===== config.mk =====
export PLATFORM = ihp-sg13g2
export DESIGN_NAME = recv_word_buffer
export DESIGN_NICKNAME = d
export VERILOG_FILES = /design/src/rtl/recv_word_buffer.sv
export SDC_FILE = /design/constraint.sdc
export NUM_CORES = 2
export LEC_CHECK = 0
export BUFFER_PORTS_ARGS = -buffer_cell sg13g2_buf_2
export CELL_PAD_IN_SITES_DETAIL_PLACEMENT = 0
export CELL_PAD_IN_SITES_GLOBAL_PLACEMENT = 1
export CORE_MARGIN = 22
export CORE_UTILIZATION = 60
export CTS_BUF_LIST = sg13g2_buf_2 sg13g2_buf_4 sg13g2_buf_8
export DETAILED_ROUTE_END_ITERATION = 8
export PLACE_DENSITY_LB_ADDON = 0.15
export SLEW_MARGIN = 30
export SYNTH_ARGS = -nofsm -noshare
export SYNTH_HDL_FRONTEND = slang
export SYNTH_SLANG_ARGS = --single-unit

===== constraint.sdc =====
create_clock -name clk -period 4.4 [get_ports clk]
set_input_delay 0.44 -clock clk [delete_from_list [all_inputs] [get_ports clk]]
set_output_delay 0.44 -clock clk [all_outputs]
set_load 0.03 [all_outputs]

===== src/rtl/recv_word_buffer.sv =====
// recv_word_buffer
//   Input stage for the core's recv_data/recv_valid/readflag interface.
//   Bytes from the serial receiver go into a circular FIFO. A CPU read
//   request returns either one zero-extended byte or one 32-bit word built
//   from four bytes, followed by a single-cycle recv_valid pulse. The core
//   stalls while readflag != 0, so no further handshake is required.
//
//   Build option: define RECV_LITTLE_ENDIAN_EN to assemble words
//   little-endian (first byte received lands in [7:0]). The default build
//   assembles big-endian (first byte received lands in [31:24]).
//
// Ports
//   clk         in   1             clock, rising edge
//   reset       in   1             synchronous, active-high
//   rx_data     in   8             byte from serial receiver
//   rx_valid    in   1             strobe: rx_data valid this cycle
//   readflag    in   2             00 none, 01 word, 10/11 byte
//   recv_data   out  32            read result, meaningful while recv_valid=1
//   recv_valid  out  1             one-cycle pulse: recv_data valid
//   fifo_count  out  DEPTH_LOG2+1  bytes currently buffered (0..DEPTH)
//   overflow    out  1             sticky: a byte was dropped while full
module recv_word_buffer #(
  parameter int DEPTH_LOG2 = 9
) (
  input  logic                  clk,
  input  logic                  reset,
  input  logic [7:0]            rx_data,
  input  logic                  rx_valid,
  input  logic [1:0]            readflag,
  output logic [31:0]           recv_data,
  output logic                  recv_valid,
  output logic [DEPTH_LOG2:0]   fifo_count,
  output logic                  overflow
);

  localparam int DEPTH = 1 << DEPTH_LOG2;
  localparam logic [DEPTH_LOG2:0] FULL_COUNT = {1'b1, {DEPTH_LOG2{1'b0}}};
  localparam logic [DEPTH_LOG2:0] ONE_COUNT  = {{DEPTH_LOG2{1'b0}}, 1'b1};

  typedef enum logic [1:0] {IDLE, GATHER, RESP, RELEASE} state_t;

  // FIFO storage and pointers
  logic [7:0]            mem [DEPTH];
  logic [DEPTH_LOG2-1:0] wr_ptr_reg;
  logic [DEPTH_LOG2-1:0] rd_ptr_reg;
  logic [DEPTH_LOG2:0]   count_reg;
  logic                  overflow_reg;

  // Read assembly
  state_t                state_reg;
  logic [31:0]           asm_reg;
  logic [2:0]            need_reg;
  logic [2:0]            cnt_reg;
  logic [31:0]           recv_data_reg;
  logic                  recv_valid_reg;

  logic                  push;
  logic                  pop;
  logic [7:0]            head_byte;
  logic [31:0]           asm_next;
  logic [2:0]            cnt_next;

  // Head byte is read combinationally so GATHER can consume one byte per
  // cycle; a freshly written byte becomes visible the cycle after its write.
  assign head_byte = mem[rd_ptr_reg];
  assign push      = rx_valid && (count_reg != FULL_COUNT);
  assign pop       = (state_reg == GATHER) && (count_reg != '0);
  assign cnt_next  = cnt_reg + 3'd1;

`ifdef RECV_LITTLE_ENDIAN_EN
  assign asm_next = {head_byte, asm_reg[31:8]};
`else
  assign asm_next = {asm_reg[23:0], head_byte};
`endif

  // Storage array carries no reset so it can map onto RAM resources.
  always_ff @(posedge clk) begin
    if (push) begin
      mem[wr_ptr_reg] <= rx_data;
    end
  end

  always_ff @(posedge clk) begin
    if (reset) begin
      wr_ptr_reg   <= '0;
      rd_ptr_reg   <= '0;
      count_reg    <= '0;
      overflow_reg <= 1'b0;
    end else begin
      if (push) begin
        wr_ptr_reg <= wr_ptr_reg + 1'b1;
      end
      if (pop) begin
        rd_ptr_reg <= rd_ptr_reg + 1'b1;
      end
      // Simultaneous push and pop leave the count unchanged.
      case ({push, pop})
        2'b10:   count_reg <= count_reg + ONE_COUNT;
        2'b01:   count_reg <= count_reg - ONE_COUNT;
        default: count_reg <= count_reg;
      endcase
      if (rx_valid && !push) begin
        overflow_reg <= 1'b1;
      end
    end
  end

  always_ff @(posedge clk) begin
    if (reset) begin
      state_reg      <= IDLE;
      asm_reg        <= '0;
      need_reg       <= '0;
      cnt_reg        <= '0;
      recv_data_reg  <= '0;
      recv_valid_reg <= 1'b0;
    end else begin
      recv_valid_reg <= 1'b0;
      case (state_reg)
        IDLE: begin
          if (readflag != 2'b00) begin
            need_reg  <= (readflag == 2'b01) ? 3'd4 : 3'd1;
            asm_reg   <= '0;
            cnt_reg   <= '0;
            state_reg <= GATHER;
          end
        end
        GATHER: begin
          if (pop) begin
            asm_reg <= asm_next;
            cnt_reg <= cnt_next;
            // Result and pulse are registered on the final pop so they
            // appear together with the RESP state.
            if (cnt_next == need_reg) begin
              state_reg      <= RESP;
              recv_valid_reg <= 1'b1;
              recv_data_reg  <= (need_reg == 3'd4) ? asm_next : {24'b0, head_byte};
            end
          end
        end
        RESP: begin
          state_reg <= RELEASE;
        end
        RELEASE: begin
          // A held readflag must not start a second read.
          if (readflag == 2'b00) begin
            state_reg <= IDLE;
          end
        end
        default: state_reg <= IDLE;
      endcase
    end
  end

  assign recv_data  = recv_data_reg;
  assign recv_valid = recv_valid_reg;
  assign fifo_count = count_reg;
  assign overflow   = overflow_reg;

endmodule


===== ihp-sg13g2_excerpts/config.mk =====
# Some lines of ihp-sg13g2/config.mk
# The design's config.mk overrides what is set with ?=.
export DONT_USE_CELLS += \
sg13g2_lgcp_1 \
sg13g2_sighold \
sg13g2_slgcp_1 \
sg13g2_dfrbp_2
export IO_PLACER_V ?= Metal2
export IO_PLACER_H ?= Metal3
export CORE_MARGIN ?= 17.5
export PLACE_DENSITY ?= 0.65
export MIN_ROUTING_LAYER    ?= Metal2
export MAX_ROUTING_LAYER    ?= Metal5

===== ihp-sg13g2_excerpts/tech.lef =====
# Some lines of ihp-sg13g2/lef/sg13g2_tech.lef
LAYER Metal2
  TYPE ROUTING ;
  DIRECTION VERTICAL ;
  PITCH 0.48 ;
  WIDTH 0.20 ;
END Metal2
LAYER Metal3
  TYPE ROUTING ;
  DIRECTION HORIZONTAL ;
  PITCH 0.42 ;
  WIDTH 0.20 ;
END Metal3
LAYER Metal4
  TYPE ROUTING ;
  DIRECTION VERTICAL ;
  PITCH 0.48 ;
  WIDTH 0.20 ;
END Metal4
LAYER Metal5
  TYPE ROUTING ;
  DIRECTION HORIZONTAL ;
  PITCH 0.42 ;
  WIDTH 0.20 ;
END Metal5
# Some lines of ihp-sg13g2/lef/sg13g2_stdcell.lef
SITE CoreSite
  CLASS CORE ;
  SIZE 0.48 BY 3.78 ;
END CoreSite

===== ihp-sg13g2_excerpts/setRC.tcl =====
# Some lines of ihp-sg13g2/setRC.tcl
# kohm/um and pF/um, for estimates until the routed wires are extracted.
set_layer_rc -layer Metal2 -resistance 2.53519E-03 -capacitance 1.69121E-04
set_layer_rc -layer Metal3 -resistance 1.54329E-03 -capacitance 1.82832E-04
set_layer_rc -layer Metal4 -resistance 6.31424E-04 -capacitance 1.66454E-04
set_layer_rc -layer Metal5 -resistance 6.84051E-04 -capacitance 8.57431E-05
set_wire_rc -signal -resistance 2.07259E-03 -capacitance 1.73072E-04
set_wire_rc -clock -resistance 2.48603E-03 -capacitance 1.44812E-04

===== ihp-sg13g2_excerpts/cells.lib =====
/* An excerpt, not the whole library; the values are those that the flow read. It holds, for a
   selection of cell families, the type with the most total area after synthesis. It also covers
   part of the worst setup path after layout. Delay tables are given for some arcs of that path.
   Where several tables fit an arc's edges, the slowest sets its delay; tables that set no delay on
   this path are left out. The other tables are samples, cut to their first index points. Other
   cells, attributes and tables are omitted. */
/* ihp-sg13g2/lib/sg13g2_stdcell_typ_1p20V_25C.lib */
library (sg13g2_stdcell_typ_1p20V_25C) {
  delay_model : table_lookup;
  capacitive_load_unit (1,pf);
  leakage_power_unit : "1pW";
  time_unit : "1ns";
  voltage_unit : "1V";
  input_threshold_pct_fall : 50;
  input_threshold_pct_rise : 50;
  nom_temperature : 25;
  nom_voltage : 1.2;
  output_threshold_pct_fall : 50;
  output_threshold_pct_rise : 50;
  slew_lower_threshold_pct_fall : 20;
  slew_lower_threshold_pct_rise : 20;
  slew_upper_threshold_pct_fall : 80;
  slew_upper_threshold_pct_rise : 80;
  operating_conditions (sg13g2_stdcell_typ_1p20V_25C) {
    process : 1;
    temperature : 25;
    voltage : 1.2;
  }
  lu_table_template (TIMING_DELAY_7x7ds1) {
    variable_1 : input_net_transition;
    variable_2 : total_output_net_capacitance;
  }
  power_lut_template (passive_POWER_7x1ds1) {
    variable_1 : input_transition_time;
  }
  cell (sg13g2_buf_1) {
    area : 7.2576;
    pin (X) {
      direction : "output";
      function : "A";
      timing () {
        related_pin : "A";
        timing_sense : positive_unate;
        timing_type : combinational;
        cell_rise (TIMING_DELAY_7x7ds1) {
          index_1 ("0.0186, 0.0966, 0.174, 0.3294, 0.6408, 1.263, 2.5074");
          index_2 ("0.001, 0.0234, 0.039, 0.0648, 0.108, 0.18, 0.3");
          values ( \
            "0.0497009, 0.115315, 0.158891, 0.230819, 0.350969, 0.551218, 0.884669", \
            "0.0829743, 0.149228, 0.192875, 0.26469, 0.385024, 0.585176, 0.91895", \
            "0.103788, 0.170779, 0.214343, 0.286279, 0.406452, 0.606907, 0.940268", \
            "0.132908, 0.202704, 0.246186, 0.317797, 0.437829, 0.63809, 0.971759", \
            "0.172056, 0.249008, 0.292117, 0.363637, 0.483223, 0.683356, 1.01661", \
            "0.224761, 0.315172, 0.358203, 0.429152, 0.5489, 0.747993, 1.08054", \
            "0.295565, 0.406667, 0.45348, 0.525325, 0.64542, 0.845755, 1.1786" \
          );
        }
      }
    }
    pin (A) {
      direction : "input";
      capacitance : 0.00226339;
    }
  }
  cell (sg13g2_buf_8) {
    area : 23.5872;
    cell_leakage_power : 692.69;
    pin (X) {
      direction : "output";
      function : "A";
    }
    pin (A) {
      direction : "input";
      capacitance : 0.00856578;
    }
  }
  cell (sg13g2_dfrbpq_1) {
    area : 48.9888;
    cell_leakage_power : 510.516;
    pin (Q) {
      direction : "output";
      function : "IQ";
    }
    pin (CLK) {
      direction : "input";
      capacitance : 0.00276968;
      internal_power () {
        rise_power (passive_POWER_7x1ds1) {
          index_1 ("0.0186, 0.0966");
          values ( \
            "0.0110468, 0.0106605" \
          );
        }
      }
    }
    pin (D) {
      direction : "input";
      capacitance : 0.00141962;
    }
    pin (RESET_B) {
      direction : "input";
      capacitance : 0.00508666;
    }
    ff (IQ,IQN) {
      clear : "RESET_B'";
      clocked_on : "CLK";
      next_state : "D";
    }
  }
  cell (sg13g2_mux2_1) {
    area : 18.144;
    cell_leakage_power : 246.339;
    pin (X) {
      direction : "output";
      function : "(!S*A0)+(S*A1)";
    }
    pin (A0) {
      direction : "input";
      capacitance : 0.00278055;
    }
    pin (A1) {
      direction : "input";
      capacitance : 0.00288461;
    }
    pin (S) {
      direction : "input";
      capacitance : 0.00505031;
    }
  }
  cell (sg13g2_mux4_1) {
    area : 38.1024;
    pin (X) {
      direction : "output";
      function : "(A0*(!S0*!S1))+(A1*(S0*!S1))+(A2*(!S0*S1))+(A3*(S0*S1))";
      timing () {
        related_pin : "S0";
        timing_sense : negative_unate;
        timing_type : combinational;
        when : "(A2 * !A3 * S1)";
        cell_fall (TIMING_DELAY_7x7ds1) {
          index_1 ("0.0186, 0.0966, 0.174, 0.3294, 0.6408, 1.263, 2.5074");
          index_2 ("0.001, 0.0234, 0.039, 0.0648, 0.108, 0.18, 0.3");
          values ( \
            "0.194835, 0.275779, 0.316005, 0.376246, 0.473544, 0.633285, 0.898353", \
            "0.234428, 0.315231, 0.355565, 0.416041, 0.513167, 0.672991, 0.938279", \
            "0.259685, 0.3404, 0.380296, 0.440952, 0.538142, 0.697789, 0.963171", \
            "0.296848, 0.377372, 0.417106, 0.477745, 0.574825, 0.734406, 0.999884", \
            "0.352369, 0.433161, 0.472763, 0.533236, 0.630368, 0.789764, 1.05485", \
            "0.432988, 0.514317, 0.554269, 0.61458, 0.711835, 0.871289, 1.13639", \
            "0.545097, 0.628162, 0.66899, 0.729649, 0.827378, 0.987331, 1.25271" \
          );
        }
      }
    }
    pin (A0) {
      direction : "input";
      capacitance : 0.0027824;
    }
    pin (A1) {
      direction : "input";
      capacitance : 0.00275974;
    }
    pin (A2) {
      direction : "input";
      capacitance : 0.00278105;
    }
    pin (A3) {
      direction : "input";
      capacitance : 0.00284281;
    }
    pin (S0) {
      direction : "input";
      capacitance : 0.00824878;
    }
    pin (S1) {
      direction : "input";
      capacitance : 0.00501805;
    }
  }
  cell (sg13g2_nor2_1) {
    area : 7.2576;
    cell_leakage_power : 82.9235;
    pin (Y) {
      direction : "output";
      function : "!(A+B)";
    }
    pin (A) {
      direction : "input";
      capacitance : 0.00304068;
    }
    pin (B) {
      direction : "input";
      capacitance : 0.00291906;
    }
  }
  cell (sg13g2_o21ai_1) {
    area : 9.072;
    cell_leakage_power : 126.64;
    pin (Y) {
      direction : "output";
      function : "!((A1+A2)*B1)";
    }
    pin (A1) {
      direction : "input";
      capacitance : 0.00337155;
    }
    pin (A2) {
      direction : "input";
      capacitance : 0.0033406;
    }
    pin (B1) {
      direction : "input";
      capacitance : 0.00320963;
    }
  }
}

== Use of the excerpt's cells after synthesis ==
Cells by type
  dfrbpq_1: number 4198, total area 205655.0 µm²
  mux2_1: number 4310, total area 78200.6 µm²
  mux4_1: number 986, total area 37569.0 µm²
  buf_8: number 523, total area 12336.1 µm²
  nor2_1: number 579, total area 4202.2 µm²
  buf_1: number 568, total area 4122.3 µm²
  o21ai_1: number 226, total area 2050.3 µm²
  other types (31): number 1982, total area 21901.9 µm²
  all cells: number 13372, total area 366037.3 µm²

== Slew, load and delay along the final worst setup path ==
With extracted wires. A load is pins plus wire; the timer also models wire resistance, so a delay can differ from the table's value at that load.
Start of the path
  path kind: register -> register
  launch clock arrival: 0.6466 ns
Arcs
  dfrbpq_1: pins CLK -> Q, edge in and out rise -> rise, input wire delay 0.0000 ns, input slew 0.0318 ns, output load 0.1314 pF, cell delay 0.5251 ns, arrival at the output 1.1717 ns
  buf_8: pins A -> X, edge in and out rise -> rise, input wire delay 0.0010 ns, input slew 0.5323 ns, output load 0.1282 pF, cell delay 0.2347 ns, arrival at the output 1.4074 ns
  buf_8: pins A -> X, edge in and out rise -> rise, input wire delay 0.0188 ns, input slew 0.0998 ns, output load 0.0799 pF, cell delay 0.1251 ns, arrival at the output 1.5514 ns
  buf_1: pins A -> X, edge in and out rise -> rise, input wire delay 0.0009 ns, input slew 0.0538 ns, output load 0.0791 pF, cell delay 0.2852 ns, arrival at the output 1.8375 ns
  buf_1: pins A -> X, edge in and out rise -> rise, input wire delay 0.0013 ns, input slew 0.3249 ns, output load 0.0744 pF, cell delay 0.3428 ns, arrival at the output 2.1816 ns
  mux4_1: pins S0 -> X, edge in and out rise -> fall, input wire delay 0.0014 ns, input slew 0.3067 ns, output load 0.0337 pF, cell delay 0.3975 ns, arrival at the output 2.5804 ns
  o21ai_1: pins A2 -> Y, edge in and out fall -> rise, input wire delay 0.0018 ns, input slew 0.1318 ns, output load 0.0317 pF, cell delay 0.3246 ns, arrival at the output 2.9068 ns
  nand4_1: pins D -> Y, edge in and out rise -> fall, input wire delay 0.0015 ns, input slew 0.3372 ns, output load 0.0209 pF, cell delay 0.3330 ns, arrival at the output 3.2414 ns
  nor4_1: pins C -> Y, edge in and out fall -> rise, input wire delay 0.0007 ns, input slew 0.3070 ns, output load 0.0278 pF, cell delay 0.5085 ns, arrival at the output 3.7505 ns
  nor4_1: pins D -> Y, edge in and out rise -> fall, input wire delay 0.0020 ns, input slew 0.5124 ns, output load 0.0141 pF, cell delay 0.1887 ns, arrival at the output 3.9413 ns
  a22oi_1: pins B2 -> Y, edge in and out fall -> rise, input wire delay 0.0003 ns, input slew 0.1924 ns, output load 0.0359 pF, cell delay 0.3308 ns, arrival at the output 4.2724 ns
  a21oi_1: pins A1 -> Y, edge in and out rise -> fall, input wire delay 0.0017 ns, input slew 0.3263 ns, output load 0.0026 pF, cell delay 0.1229 ns, arrival at the output 4.3969 ns
End of the path
  arrival: 4.3969 ns
  data required time: 4.9191 ns
  slack: 0.5222 ns

==> results_dict.tcl <==
set metrics [dict create \
    cp-start-kind "register" \
    arrival_ps 4400 \
    hpwl_mm 655.8 \
    finalInstanceArea_um2 402500 \
    reg2reg_slack_ps 520 \
    fin_crit_ps 3878 \
    synthFlopType "dfrbpq_1" \
    worstPathRequired_ps 4920 \
    clk_latency_ps 670 \
    worst_pin_slew_ps 1454 \
    drt-wirelength-per-cell_um 47.09 \
    std_cell_rows 206 \
    stdcell_count 18360 \
    finalSetupTns_ps 0 \
    synthDistinctLibCells 38 \
    antenna_left 0 \
    power.density_nw_per_um2 200.2 \
    vias 120700 \
    wl_metal3_mm 404.9 \
    rsz0062_at_grt "false" \
    worst_setup_path_end_kind "register" \
    pin_count 57 \
    wl_metal4_mm 45.07 \
    syn_inst 13370 \
    gr-total-overflow 0 \
    synth_area_per_cell_um2 27.37 \
    top_layer "Metal5" \
    worst-setup-path-type "reg -> reg" \
    fmax_ghz 0.2579 \
    place_congestion 0.5551 \
    dr.pass1.iters 5 \
    fin_util_pct 66.19 \
    initial_core_util_pct 60.19 \
    clkTransAtPathRegs_ps 30 \
    cts-root-buf "buf_8" \
    core-area_um2 608100 \
    grtUsageTotal_pct 15.87 \
    cts_tree "done" \
    die_area_um2 680700 \
    ys_seq_area_share_pct 56.18 \
    cts_max_level 7 \
    p_leak_nw 15200 \
    hold_class "in -> reg" \
    cap_violations 0 \
    drtIter0Drc 8556 \
    grt_pass1_wl_mm 1180 \
    ir_drop_uv 20450 \
    via_per_inst 6.575 \
    fin_skew_ps 23.97 \
    largest_register_ffs 4096 \
    fin_crit_sh_pct 88.13 \
    drt-metal2-wl_mm 407.5 \
    grt_max_degree 17 \
    placed_cells 17590 \
    dpl_cell_area_um2 384900 \
    routed_wl_mm 864.6 \
    maxSlewHeadroom_pct 42.00 \
    numCtsBuffers 722 \
    synth-seq-cells 4198 \
    drv_fanout 10 \
    final_common_cell "mux2_1" \
    ff2ff_path_depth 11 \
    ys_warn_count 1 \
    antenna_found_initial 29 \
    drive_above_1_share_pct 5.961 \
    cts.sinks 4198 \
    worstSetupEndpoint "recv_data[4]" \
    taps 0 \
    r2r_end "recv_data[4]" \
    worst-path-max-fanout 8 \
    violations "max-fanout violations" \
    port_buffers 56 \
    grt_pass1_vias 125600 \
    hold_violations 0 \
    syn_area_um2 366000 \
    postCtsResizedCells 0 \
    finalSetupViolations 0 \
    fin_nets 18340 \
    fp.dieW_um 825.1 \
    clk_path_buf_depth 5 \
    outcome "finished with violations" \
    area_growth_pct 9.969 \
    layout_common_cells "mux2_1 (4310), dfrbpq_1 (4198), tiehi (4198)" \
    drc 0 \
    drv_slew 0 \
    dieHeight_um 825.1 \
]
[where the power goes]
| part | internal, mW | total (mW) | switching, mW |
|---|---|---|---|
| combinational | 2.42 | 5.99 | 3.58 |
| clock | 12.3 | 22.4 | 10.1 |
| sequential | 52.0 | 52.2 | 0.209 |
| total | 66.7 | 80.6 | 13.8 |
[cells by family after synthesis]
group	Yosys count	synth area share, %
multiplexers	5296	31.63
flip-flops	4198	56.18
buffers and inverters	1667	6.696
AND/OR/NAND/NOR	1569	3.625
AO/OA/AOI/OAI	613	1.754
XOR/XNOR	28	0.1110
other	1	0.001983
[Yosys cell counts (2+ instances only)]
library cell / n / area [um2]
mux2_1: 4310 / 78200
dfrbpq_1: 4198 / 205700
mux4_1: 986 / 37570
nor2_1: 579 / 4202
buf_1: 568 / 4122
buf_8: 523 / 12340
buf_4: 378 / 5487
nand2_1: 248 / 1800
o21ai_1: 226 / 2050
nand2b_1: 205 / 1860
a22oi_1: 185 / 2007
nand3_1: 152 / 1379
buf_2: 123 / 1116
a21oi_1: 98 / 889.1
nor2_2: 94 / 1023
a221oi_1: 84 / 1219
inv_1: 48 / 261.3
nor4_1: 48 / 522.5
nand4_1: 44 / 479.0
nor2b_1: 44 / 399.2
nor3_1: 42 / 381.0
and2_1: 40 / 362.9
or2_1: 27 / 244.9
buf_16: 26 / 1179
a21o_1: 20 / 254.0
xnor2_1: 17 / 246.8
xor2_1: 11 / 159.7
or3_1: 9 / 114.3
nand3b_1: 8 / 101.6
and3_1: 7 / 88.91
and4_1: 7 / 101.6
or4_1: 7 / 101.6
nand2_2: 4 / 43.55
nor3_2: 2 / 32.66
[metrics by stage]
| step | worst slack (ps) | hold slack, ps | total power [mW] |
|---|---|---|---|
| after global placement | 346.5 | 278.4 | 58.56 |
| after global routing | 317.8 | 56.27 | 82.07 |
| after floorplan | 2649 | 273.6 | 56.80 |
| after CTS | 306.5 | 9.007 | 80.25 |
| final | 522.2 | 266.3 | 80.59 |
| after detailed placement | 311.9 | 292.2 | 58.56 |
[final cells by class]
type | count | area (um2)
inverters | 49 | 268.5
multi-input cells | 7506 | 135900
clock buffers | 735 | 17340
flip-flops and latches | 4198 | 205700
tie cells | 4198 | 30470
diodes | 27 | 147.0
fillers | 26540 | 205600
repair buffers | 1647 | 12780
clock inverters | 2 | 10.89
[what timing repair did]
item	in CTS	in global routing
endpoints found under the hold margin	21	3
hold buffers	6	1
setup buffers	0	0
[worst min path at each step]
stage,endpoint,cells after the start,start,slack (ps)
global placement,overflow,2,overflow,280
detailed placement,overflow,2,overflow,290
CTS,mem[187][3],2,rx_data[3],9
finish,mem[3][4],3,rx_data[4],270
global route,mem[15][2],3,rx_data[2],60
floorplan,asm_reg[23],2,asm_reg[23],270
[per-layer routing]
| metal | track usage, % | vias to the layer above |
|---|---|---|
| Metal1 | - | 58670 |
| Metal2 | 35.38 | 58070 |
| Metal3 | 27.18 | 3732 |
| Metal4 | 1.294 | 257 |
| Metal5 | 0.3889 | - |
[critical path, stage by stage, from the launching register on]
cell      delay [ps]
dfrbpq_1         530
buf_8            230
buf_8            130
buf_1            290
buf_1            340
mux4_1           400
o21ai_1          320
nand4_1          330
nor4_1           510
nor4_1           190
a22oi_1          330
a21oi_1          120
Note: power is estimated with default switching activity, not from simulation.
